`config.mk`:
```
export PLATFORM = ihp-sg13g2
export DESIGN_NAME = ahbl_sram_slave_if
export DESIGN_NICKNAME = d
export VERILOG_FILES = /design/src/rtl/ahbl_sram_slave_if.sv
export SDC_FILE = /design/constraint.sdc
export NUM_CORES = 1
export LEC_CHECK = 0
export BUFFER_PORTS_ARGS = -buffer_cell sg13g2_buf_2
export CAP_MARGIN = 0
export CORE_UTILIZATION = 30
export DETAILED_ROUTE_END_ITERATION = 10
export GPL_ROUTABILITY_DRIVEN = 0
export GPL_TIMING_DRIVEN = 0
export PLACE_DENSITY = 0.66
export SLEW_MARGIN = 20
export SYNTH_ARGS = -nofsm -noshare
export SYNTH_HDL_FRONTEND = slang
export SYNTH_SLANG_ARGS = --single-unit
```
`constraint.sdc`:
```
create_clock -name HCLK -period 3.25 [get_ports HCLK]
set_input_delay 0.8125 -clock HCLK [delete_from_list [all_inputs] [get_ports HCLK]]
set_output_delay 0.8125 -clock HCLK [all_outputs]
set_load 0.005 [all_outputs]
```
`src/rtl/ahbl_sram_slave_if.sv`:
```
`default_nettype none
// ============================================================================
// Module   : ahbl_sram_slave_if
// Purpose  : AHB-Lite slave front-end for the LSRAM controller. It decodes
//            the AHB-Lite address phase and checks size and alignment. It
//            captures the address, size and direction of each transfer and
//            issues a one-cycle request to the SRAM controller. Wait states
//            are inserted until the controller acknowledges and read data is
//            valid. Illegal accesses and acknowledge timeouts are answered
//            with a two-cycle AHB ERROR response.
//
// Parameters:
//   MEM_AWIDTH  - width of the byte address handed to the SRAM controller
//   ACK_TIMEOUT - maximum cycles spent waiting for an acknowledge (1..255)
//   SYNC_RESET  - 1: HRESETN acts synchronously, 0: asynchronous
//
// Ports:
//   HCLK, HRESETN      - clock (rising edge), active-low reset
//   HSEL .. HREADYIN   - AHB-Lite slave inputs (HBURST is ignored)
//   HREADYOUT, HRESP   - AHB-Lite response (registered)
//   HRDATA             - read data, straight from sramahb_rdata
//   ahbsram_*          - request side towards the SRAM controller
//   sramahb_ack/rdata  - controller acknowledge and read data
//   BUSY               - controller busy, holds the request off
//
// Revision : 1.0 - initial release
// ============================================================================
module ahbl_sram_slave_if #(
   parameter int MEM_AWIDTH  = 19,
   parameter int ACK_TIMEOUT = 15,
   parameter bit SYNC_RESET  = 1'b0
) (
   input  logic                  HCLK,
   input  logic                  HRESETN,
   // AHB-Lite slave port
   input  logic                  HSEL,
   input  logic [31:0]           HADDR,
   input  logic [1:0]            HTRANS,
   input  logic                  HWRITE,
   input  logic [2:0]            HSIZE,
   input  logic [2:0]            HBURST,
   input  logic [31:0]           HWDATA,
   input  logic                  HREADYIN,
   output logic                  HREADYOUT,
   output logic [1:0]            HRESP,
   output logic [31:0]           HRDATA,
   // SRAM controller request side
   output logic                  ahbsram_req,
   output logic                  ahbsram_write,
   output logic [2:0]            ahbsram_size,
   output logic [MEM_AWIDTH-1:0] ahbsram_addr,
   output logic [31:0]           ahbsram_wdata,
   // SRAM controller response side
   input  logic                  sramahb_ack,
   input  logic [31:0]           sramahb_rdata,
   input  logic                  BUSY
);

   typedef enum logic [2:0] {
      S_IDLE     = 3'd0,
      S_REQ      = 3'd1,
      S_WAIT_ACK = 3'd2,
      S_DONE     = 3'd3,
      S_ERR1     = 3'd4,
      S_ERR2     = 3'd5
   } state_t;

   localparam logic [1:0] c_resp_okay   = 2'b00;
   localparam logic [1:0] c_resp_error  = 2'b01;
   localparam logic [8:0] c_ack_timeout = 9'(ACK_TIMEOUT);

   state_t                r_state;
   logic                  r_hreadyout;
   logic [1:0]            r_hresp;
   logic [7:0]            r_ack_cnt;
   logic                  r_write;
   logic [2:0]            r_size;
   logic [MEM_AWIDTH-1:0] r_addr;

   logic                  w_valid;
   logic                  w_legal;
   logic                  w_timeout;
   logic                  w_arst_n;
   logic                  w_srst;

   // ------------------------------------------------------------------------
   // Reset style selection. Only one of the two paths is ever live; the other
   // is tied to its inactive level so the register block below stays single.
   // ------------------------------------------------------------------------
   generate
      if (SYNC_RESET) begin : g_sync_reset
         assign w_arst_n = 1'b1;
         assign w_srst   = ~HRESETN;
      end else begin : g_async_reset
         assign w_arst_n = HRESETN;
         assign w_srst   = 1'b0;
      end
   endgenerate

   // Address phase qualification: HTRANS[1] covers NONSEQ and SEQ.
   assign w_valid = HSEL & HREADYIN & HTRANS[1];

   // Size / alignment legality of the current address phase.
   always_comb begin
      w_legal = 1'b0;
      case (HSIZE)
         3'b000:  w_legal = 1'b1;
         3'b001:  w_legal = ~HADDR[0];
         3'b010:  w_legal = (HADDR[1:0] == 2'b00);
         default: w_legal = 1'b0;
      endcase
   end

   // The counter holds the number of completed WAIT_ACK cycles; the current
   // cycle is the last allowed one when the count is about to reach the limit.
   assign w_timeout = (({1'b0, r_ack_cnt} + 9'd1) >= c_ack_timeout);

   // ------------------------------------------------------------------------
   // Transfer state machine. HREADYOUT/HRESP are registered together with the
   // next state so they change cleanly on the clock edge.
   // ------------------------------------------------------------------------
   always_ff @(posedge HCLK or negedge w_arst_n) begin
      if (!w_arst_n) begin
         r_state     <= S_IDLE;
         r_hreadyout <= 1'b1;
         r_hresp     <= c_resp_okay;
         r_ack_cnt   <= 8'd0;
         r_write     <= 1'b0;
         r_size      <= 3'd0;
         r_addr      <= '0;
      end else if (w_srst) begin
         r_state     <= S_IDLE;
         r_hreadyout <= 1'b1;
         r_hresp     <= c_resp_okay;
         r_ack_cnt   <= 8'd0;
         r_write     <= 1'b0;
         r_size      <= 3'd0;
         r_addr      <= '0;
      end else begin
         case (r_state)
            // States that present HREADYOUT=1 are the only ones that can
            // accept a new address phase.
            S_IDLE, S_DONE, S_ERR2: begin
               if (w_valid && w_legal) begin
                  r_state     <= S_REQ;
                  r_hreadyout <= 1'b0;
                  r_hresp     <= c_resp_okay;
                  r_addr      <= HADDR[MEM_AWIDTH-1:0];
                  r_size      <= HSIZE;
                  r_write     <= HWRITE;
               end else if (w_valid) begin
                  r_state     <= S_ERR1;
                  r_hreadyout <= 1'b0;
                  r_hresp     <= c_resp_error;
               end else begin
                  r_state     <= S_IDLE;
                  r_hreadyout <= 1'b1;
                  r_hresp     <= c_resp_okay;
               end
            end

            // The request pulse itself is decoded combinationally from this
            // state and BUSY, so leaving REQ guarantees a single-cycle pulse.
            S_REQ: begin
               if (!BUSY) begin
                  r_state   <= S_WAIT_ACK;
                  r_ack_cnt <= 8'd0;
               end
            end

            // An acknowledge on the final allowed cycle still wins over the
            // timeout.
            S_WAIT_ACK: begin
               r_ack_cnt <= r_ack_cnt + 8'd1;
               if (sramahb_ack) begin
                  r_state     <= S_DONE;
                  r_hreadyout <= 1'b1;
                  r_hresp     <= c_resp_okay;
               end else if (w_timeout) begin
                  r_state     <= S_ERR1;
                  r_hreadyout <= 1'b0;
                  r_hresp     <= c_resp_error;
               end
            end

            S_ERR1: begin
               r_state     <= S_ERR2;
               r_hreadyout <= 1'b1;
               r_hresp     <= c_resp_error;
            end

            default: begin
               r_state     <= S_IDLE;
               r_hreadyout <= 1'b1;
               r_hresp     <= c_resp_okay;
            end
         endcase
      end
   end

   // ------------------------------------------------------------------------
   // Output drive
   // ------------------------------------------------------------------------
   assign ahbsram_req   = (r_state == S_REQ) & ~BUSY;
   assign ahbsram_write = r_write;
   assign ahbsram_size  = r_size;
   assign ahbsram_addr  = r_addr;
   assign ahbsram_wdata = HWDATA;

   assign HREADYOUT     = r_hreadyout;
   assign HRESP         = r_hresp;
   assign HRDATA        = sramahb_rdata;

   // Inputs that carry no information for this slave.
   logic w_unused;
   assign w_unused = &{1'b0, HBURST, HTRANS[0], HADDR[31:MEM_AWIDTH]};

endmodule
`default_nettype wire

```
==> reports/metrics.csv, run 1 <==
metric,value,unit
outcome,completed,
clk_pin_slew,0.04,ns
synth_seq_cells,36,
powerDensity,314,mW/mm^2
synth_cells,197,
io_pins,202,
path_common_cell,buf_2,
rrSetupSlack,1.89,ns
cts_made_buffers,9,
final_max_slew_viol_count,0,
drive_above_1_share,41.2,%
finalSetupTns,0,ns
synthesis.area,0.00339,mm^2
min_to,ahbsram_size[2],
core,0.0108,mm^2
wl,9.68,mm
antenna_found_initial,0,
swShare,21.6,%
tritoncts,done,
max_stage_delay,0.13,ns
p_switching,0.318,mW
port_buffers,119,
finalNetCount,446,
post-route-util,43.4,%
grt_usage,6.56,%
slowest_stage,nand2b_2,
worstSetupEndpointType,primary output,
synth_nets,308,
crit_fanout,3,
arrival,1.14,ns
dpl.hpwl,8.40,mm
syn_avg_cell_area,17.2,um^2
path_cells,buf_2 -> nand2b_2 -> inv_2 -> buf_2,
holdBufCountCts,0,
r2r_cells,6,
die_h,141,um
dr_wl_metal3,4.22,mm
htree_levels,3,
vias_per_cell,4.83,
ant_nets,0,
synth_comb_area_leader,buffers and inverters,
tightest_slew,0.240,ns
die_area,0.0199,mm^2
hp-class,flip-flop to flip-flop,
p_leak,411,nW
placed_area,0.00452,mm^2
drv_fanout,0,
synthMuxAreaShare,13.1,%
synthSimpleGateAreaFrac,11.4,%
fmax,512,MHz
grt-ovfl-total,0,
fin_area,0.00468,mm^2
stdcell_count,337,
path_class,input port to primary output,
initial_utilization,31.4,%
p_seq_share,60.7,%
hold_path_depth,1,
drt_iter0_drc,94,
wl_metal4,34,um
synth-xor-area-share,1.29,%
ys_seq_area_share,52.1,%
insertion_delay,0.22,ns
synth_compound_area_share,6.11,%
rr_endpoint,ahbsram_addr[2],
synth.top_cell.area_share,52.1,%
synth.area.top_cells,"dfrbpq_1, buf_1, mux2_1",
die_w,141,um
combPwrFrac,25.1,%
finClkSkew,0.00448,ns
post-cts-setup-buffers,0,
ir_drop,4390,uV
cts_root_buf,buf_4,
internal_power,1.15,mW
dr_total_vias,1629,
timing.rr.start,r_state[2],
clockPowerShare,14.2,%
grt_max_degree,9,
min-delay-start,ahbsram_size[2],
syn2layout_area_growth,38.1,%
critPathRequiredTime,2.44,ns
yosysTopAreaCell,dfrbpq_1,
synth.distinct_cells,26,
period_share,60.1,%
cp-start-kind,input port,
yosysWarnings,1,
cap_violations,0,
hold_violations,0,
core.rowCount,27,
layout_min_cycle_time,1.95,ns
grt_pass1_wl,14.0,mm
firstDrtPassIters,4,
cts_resized,0,
placed_cells,324,
setup-violations-final,0,
wl_metal2,5.43,mm
n_antenna_cell,0,
rsz0062_at_grt,false,
post_drt_wl_per_cell,28.7,um
clock_sinks,36,
cts.path.max_buffers,2,
max_slew_margin,90.4,%
drc,0,
nWellTaps,0,
first_global_vias,1846,
cells by family (layout without fill, tap and decap cells):
kind of cell              after synthesis  count (layout)
muxes                                  24              24
and+or+nand+nor                        41              41
xor gates and xnor gates                3               3
DFF                                    36              36
other                                   1               1
AOI/OAI and AO/OA                      22              22
buffers and inverters                  70             210
power groups by stage:
stage | clock (mW) | sequential (mW) | combinational, mW
2_1_floorplan | 0 | 0.892 | 0.186
3_3_place_gp | 0 | 0.897 | 0.368
3_5_place_dp | 0 | 0.900 | 0.376
4_1_cts | 0.217 | 0.894 | 0.378
5_1_grt | 0.234 | 0.909 | 0.412
6_report | 0.209 | 0.893 | 0.368
worst max path at each step:
stage	startpoint	end	slack (ns)	cells past startpoint
finish	BUSY	ahbsram_req	1.30	4
global route	BUSY	ahbsram_req	1.26	4
CTS	BUSY	ahbsram_req	1.29	4
detailed placement	HTRANS[1]	ahbsram_addr[6]	1.19	8
global placement	BUSY	ahbsram_req	1.30	4
floorplan	BUSY	ahbsram_req	1.48	2
metal layers:
metal	vias to the layer above	GRT usage [%]	part of all wire (%)
Metal3	14	10.3	44
Metal4	0	0	0.35
Metal2	714	16.6	56
Metal1	901	-	-
Metal5	-	0	0
state kept, by name (all words and copies together) (netlist names):
name and count:
HREADYOUT 1, HRESP 1, ahbsram_addr 19, ahbsram_size 3, ahbsram_write 1, r_ack_cnt 8, r_state 3
cells in the mapped netlist:
library cell and n:
nor2_1 8, inv_2 1, nor2_2 2, nand2b_2 1
mux2_2 4, nor3_2 1, buf_1 65, and3_1 1
nand2b_1 4, dfrbpq_1 36, and4_1 2, and2_1 2
buf_8 2, xor2_1 3, or4_1 1, a21oi_1 7
o21ai_1 13, or2_1 3, a21o_1 2, mux2_1 20
nand3_1 6, nor2b_1 3, inv_1 2, nor3_1 2
nand2_1 5, tielo 1
final cells by class:
cell class	count	area, um^2
clock buffer	9	131
inverter	3	18.1
clock inverter	4	21.8
tie	1	7.26
buffer	67	519
timing repair buffer	127	1140
fill	663	6100
multi-input combinational	90	1080
sequential	36	1760
per-stage QoR:
step	setup WS, ns	total power [mW]	hold slack (ns)
floorplan	1.48	1.08	0.264
global placement	1.30	1.26	0.266
detailed placement	1.19	1.28	0.268
CTS	1.29	1.49	0.280
global route	1.26	1.55	0.295
finish	1.30	1.47	0.276
placed cells by master (no fill, tap or decap):
master    Yosys  layout
nor2b_1       3       3
nand2b_2      1       1
buf_8         2       2
and2_1        2       2
buf_1        65      73
a21oi_1       7       7
nand2_1       5       5
buf_2         0     119
nand2b_1      4       4
o21ai_1      13      13
or4_1         1       1
mux2_1       20      20
or2_1         3       3
and3_1        1       1
a21o_1        2       2
nor2_2        2       2
dfrbpq_1     36      36
nand3_1       6       6
inv_2         1       1
nor2_1        8       8
inv_1         2       6
buf_4         0       9
tielo         1       1
xor2_1        3       3
mux2_2        4       4
and4_1        2       2
nor3_2        1       1
nor3_1        2       2
critical path: cells and delay by family:
kind | cells | cell delay, ns
buffers and inverters | 3 | 0.20
AND/OR/NAND/NOR | 1 | 0.13
Power figures use the tool's default switching activity.
==> run 2: changes to the inputs <==
- ABC_AREA: unset -> 1
- clock period: 3.25 -> 1.7 ns (I/O delays scaled with it)
==> reports/metrics.csv, run 2 <==
metric,value,unit,change
outcome,completed,,
dpl.hpwl,8.78,mm,+4.5%
vias_per_cell,4.54,,-6.1%
core,0.0116,mm^2,+7.9%
port_buffers,119,,unchanged
drc,0,,unchanged
clk_pin_slew,0.04,ns,about the same
synth_seq_cells,36,,unchanged
syn_avg_cell_area,13.6,um^2,-21%
stdcell_count,411,,+22%
path_common_cell,nand2_1,,
synthesis.area,0.00365,mm^2,+7.9%
r2r_cells,11,,+5
htree_levels,3,,unchanged
holdBufCountCts,0,,unchanged
grt_usage,6.47,%,-0.091 points
synth.area.top_cells,"dfrbpq_1, buf_1, nand2_1",,
synth_cells,268,,+36%
fmax,631,MHz,
path_cells,buf_2 -> nand2_1 -> nor3_1 -> nand2_1 -> nor2b_2 -> buf_8 -> buf_1 -> buf_16 -> buf_1 -> nand2_1 -> o21ai_1,,
synthMuxAreaShare,0,%,-13 points
arrival,1.67,ns,+0.53 ns
grt_max_degree,9,,unchanged
antenna_found_initial,0,,unchanged
wl,10.0,mm,+3.8%
path_class,input port to flip-flop,,
synthSimpleGateAreaFrac,19.3,%,+8.0 points
finalSetupTns,0,ns,unchanged
layout_commonest_cell,buf_2,,
timing.rr.start,r_state[1],,
initial_utilization,31.4,%,about the same
drive_above_1_share,36.3,%,-5.0 points
die_area,0.0211,mm^2,+5.9%
rsz0062_at_grt,false,,
io_pins,202,,unchanged
tightest_slew,0.338,ns,+0.0981 ns
synth.top_cell.area_share,48.3,%,-3.8 points
hold_violations,0,,unchanged
yosysWarnings,1,,unchanged
synthTopCellsByCount,"buf_1, nand2_1, inv_1, dfrbpq_1, o21ai_1",,
die_h,145,um,+2.9%
fin_area,0.00496,mm^2,+6.2%
drt_iter0_drc,87,,-7.4%
die_w,145,um,+2.9%
cts.path.max_buffers,2,,unchanged
synth_compound_area_share,8.25,%,+2.1 points
period_share,93.2,%,
final_max_slew_viol_count,0,,unchanged
top_layer_used,Metal4,,
critPathRequiredTime,1.79,ns,-0.65 ns
n_antenna_cell,0,,unchanged
finClkSkew,0.00585,ns,+0.00136 ns
grt-ovfl-total,0,,unchanged
p_leak,442,nW,+7.5%
startpoint,HTRANS[1],,
wl_metal4,73,um,+110%
worstSetupEndpointType,flip-flop,,
clock_sinks,36,,unchanged
firstDrtPassIters,4,,unchanged
ys_seq_area_share,48.3,%,-3.8 points
drv_fanout,0,,unchanged
syn2layout_area_growth,35.9,%,
post-route-util,42.7,%,-0.71 points
max_stage_delay,0.28,ns,+0.15 ns
endpoint,ahbsram_addr[8],,
placed_area,0.00481,mm^2,+6.4%
rrSetupSlack,0.16,ns,-1.73 ns
insertion_delay,0.22,ns,about the same
layout_common_cells,"buf_2, buf_1, nand2_1",,
synth_most_common_cell,buf_1,,
cp-start-kind,input port,,
tritoncts,done,,
ir_drop,5670,uV,+29%
cts_resized,0,,unchanged
post_drt_wl_per_cell,24.4,um,-15%
powerDensity,591,mW/mm^2,+88%
crit_fanout,8,,+5
wl_metal2,4.95,mm,-8.8%
slowest_stage,buf_1,,
synth_nets,379,,+23%
cap_violations,0,,unchanged
first_global_vias,2086,,+13%
synth.distinct_cells,23,,-12%
dr_wl_metal3,5.02,mm,+19%
ant_nets,0,,unchanged
layout_min_cycle_time,1.58,ns,
cts_root_buf,buf_4,,
hold_slack,0.277,ns,+0.00122 ns
largest_reg_flops,19,,unchanged
cts_made_buffers,9,,unchanged
post-cts-setup-buffers,0,,unchanged
dr_total_vias,1866,,+15%
finalNetCount,520,,+17%
core.rowCount,28,,+3.7%
hp-class,flip-flop to flip-flop,,
max_slew_margin,86.5,%,-3.9 points
synth_comb_area_leader,buffers and inverters,,
nFillCells,744,,+12%
synth-xor-area-share,0,%,-1.3 points
placed_cells,398,,+23%
grt_pass1_wl,14.9,mm,+7.0%
rr_endpoint,ahbsram_addr[8],,
yosys_most_used_dff,dfrbpq_1,,
yosysTopAreaCell,dfrbpq_1,,
setup-violations-final,0,,unchanged
nWellTaps,0,,unchanged
-- run 2: through the flow --
| stage | total power [mW] | worst slack [ns] |
|---|---|---|
| 6_report | 2.93 | 0.115 |
| 5_1_grt | 3.13 | 0.00799 |
| 4_1_cts | 2.98 | 0.112 |
| 3_5_place_dp | 2.56 | -0.143 |
| 3_3_place_gp | 2.53 | 0.430 |
| 2_1_floorplan | 2.15 | 0.610 |
-- run 2: worst min path at each step --
stage | start | end | slack, ns | cells past startpoint
final | ahbsram_size[2] | ahbsram_size[2] | 0.28 | 1
after global routing | ahbsram_size[2] | ahbsram_size[2] | 0.30 | 1
after CTS | ahbsram_size[2] | ahbsram_size[2] | 0.28 | 1
after detailed placement | ahbsram_size[2] | ahbsram_size[2] | 0.27 | 1
after global placement | ahbsram_size[2] | ahbsram_size[2] | 0.27 | 1
after floorplan | HREADYOUT | HREADYOUT | 0.26 | 2
-- run 2: where the power goes --
group	total [mW]	switching [mW]	internal (mW)
sequential	1.74	0.124	1.62
combinational	0.780	0.373	0.407
clock	0.409	0.208	0.201
total	2.93	0.705	2.23
-- run 2: worst max-delay path: cells and delay by family --
| kind | cells | cell delay (ns) |
|---|---|---|
| buffers and inverters | 5 | 0.73 |
| AND/OR/NAND/NOR | 5 | 0.46 |
| AO/OA/AOI/OAI | 1 | 0.05 |
-- run 2: layer usage --
metal	vias up	global-route usage (%)
Metal5	-	0
Metal1	1064	-
Metal3	15	11.2
Metal2	787	15.1
Metal4	0	0
-- run 2: area by class of cell --
class                   instances  area [um^2]  share of cell area [%]
plain buffers                  70          633                    12.8
clock buffers                   9          131                    2.63
clock inverters                 4         21.8                   0.439
inverters                      42          241                    4.86
multi-input cells             119         1010                    20.3
flip-flops and latches         36         1760                    35.5
tie cells                       1         7.26                   0.146
repair buffers                130         1160                    23.4
-- run 2: logic make-up (layout without fill, tap and decap cells) --
group	Yosys count	in the layout
AO/OA/AOI/OAI	32	32
buffers and inverters	112	255
flip-flops	36	36
other	1	1
AND/OR/NAND/NOR	87	87
==> run 3: changes to the inputs <==
- PLACE_DENSITY: 0.66 -> 0.69
==> reports/metrics.csv, run 3 (same netlist as run 2, synthesis figures left out) <==
metric,value,unit,change
setup-violations-final,0,,unchanged
n_antenna_cell,0,,unchanged
port_buffers,119,,unchanged
cts_resized,0,,unchanged
die_area,0.0211,mm^2,unchanged
layout_commonest_cell,buf_2,,
insertion_delay,0.22,ns,about the same
p_leak,443,nW,+0.26%
nFillCells,755,,+1.5%
arrival,1.51,ns,-0.16 ns
hold_violations,0,,unchanged
path_class,input port to flip-flop,,
post-route-util,42.6,%,-0.047 points
htree_levels,3,,unchanged
syn2layout_area_growth,35.8,%,
dr_total_vias,1871,,+0.27%
grt_pass1_wl,14.4,mm,-3.7%
wl_metal4,42,um,-42%
crit_fanout,8,,unchanged
finalNetCount,519,,-0.19%
dr_wl_metal3,4.92,mm,-2.1%
finalSetupTns,0,ns,unchanged
fmax,705,MHz,+12%
firstDrtPassIters,4,,unchanged
cap_violations,0,,unchanged
post-cts-setup-buffers,0,,unchanged
cts_made_buffers,9,,unchanged
rsz0062_at_grt,false,,
max_slew_margin,90.3,%,+3.8 points
tightest_slew,0.244,ns,-0.0945 ns
ir_drop,8980,uV,+58%
regArea,0.00176,mm^2,unchanged
nWellTaps,0,,unchanged
grt_usage,6.18,%,-0.29 points
io_pins,202,,unchanged
drc,0,,unchanged
holdBufCountCts,0,,unchanged
grt-ovfl-total,0,,unchanged
cts_root_buf,buf_4,,
first_global_vias,2040,,-2.2%
period_share,83.4,%,-9.8 points
worstSetupEndpointType,flip-flop,,
clock_sinks,36,,unchanged
clk_pin_slew,0.04,ns,about the same
powerDensity,590,mW/mm^2,-0.10%
drt_iter0_drc,43,,-51%
largest_reg_flops,19,,unchanged
finClkSkew,0.00385,ns,-0.00199 ns
wl_metal2,4.76,mm,-3.8%
multi_input_area,0.00101,mm^2,unchanged
die_h,145,um,unchanged
layout_common_cells,"buf_2, buf_1, nand2_1",,
core.rowCount,28,,unchanged
cts.path.max_buffers,2,,unchanged
critPathRequiredTime,1.79,ns,about the same
dpl.hpwl,8.52,mm,-3.0%
antenna_found_initial,0,,unchanged
drv_fanout,0,,unchanged
layout_min_cycle_time,1.42,ns,-0.167 ns
outcome,completed,,
drive_above_1_share,36.6,%,+0.33 points
vias_per_cell,4.56,,+0.51%
die_w,145,um,unchanged
post_drt_wl_per_cell,23.7,um,-3.0%
initial_utilization,31.4,%,unchanged
tritoncts,done,,
wl,9.72,mm,-3.2%
final_max_slew_viol_count,0,,unchanged
ant_nets,0,,unchanged
cp-start-kind,input port,,
core,0.0116,mm^2,unchanged
hp-class,flip-flop to flip-flop,,
grt_max_degree,9,,unchanged
-- run 3: layout make-up --
class                      count  share of cell area [%]
tie                            1                   0.146
multi-input combinational    119                    20.3
sequential                    36                    35.6
clock buffer                   9                    2.63
buffer                        70                    12.8
inverter                      42                    4.87
timing repair buffer         129                    23.3
clock inverter                 4                   0.439
-- run 3: power by group --
group          total (mW)  internal (mW)  switching [mW]
logic               0.787          0.407           0.380
registers            1.75           1.62           0.126
clock network       0.394          0.201           0.193
-- run 3: metal layers --
metal	vias up	part of all wire [%]	global-route usage, %
Metal5	-	0	0
Metal4	0	0.43	0
Metal3	10	51	10.7
Metal2	798	49	14.5
Metal1	1063	-	-
-- run 3: per-stage QoR --
stage          area [um^2]  instances  hold WS [ns]  setup WS (ns)  power, mW
6_report              4960        410         0.291          0.282       2.93
5_1_grt               4960        410         0.308          0.150       3.11
4_1_cts               4960        410         0.293         0.0935       2.96
3_5_place_dp          4800        397         0.281         -0.136       2.56
3_3_place_gp          4730        387         0.265          0.428       2.53
2_1_floorplan         3650        268         0.261          0.610       2.15
-- run 3: path summary, 6_finish.rpt --
kind                                  from          endpoint  slack (ns)  cells after the start
min reg2reg                ahbsram_size[2]   ahbsram_size[2]        0.29                      1
max                              HTRANS[1]  ahbsram_addr[13]        0.28                     11
max in group asynchronous          HRESETN  ahbsram_addr[17]        0.79                      3
min in group asynchronous          HRESETN   ahbsram_addr[8]        0.60                      2
max reg2reg                     r_state[1]  ahbsram_addr[13]        0.33                     11
min                        ahbsram_size[2]   ahbsram_size[2]        0.29                      1
-- run 3: critical path, cell delays in order --
cell     delay (ns)
buf_2          0.05
nand2_1        0.06
nor3_1         0.11
nand2_1        0.10
nor2b_2        0.07
buf_8          0.08
buf_2          0.17
buf_16         0.12
buf_1          0.18
nand2_1        0.08
o21ai_1        0.04
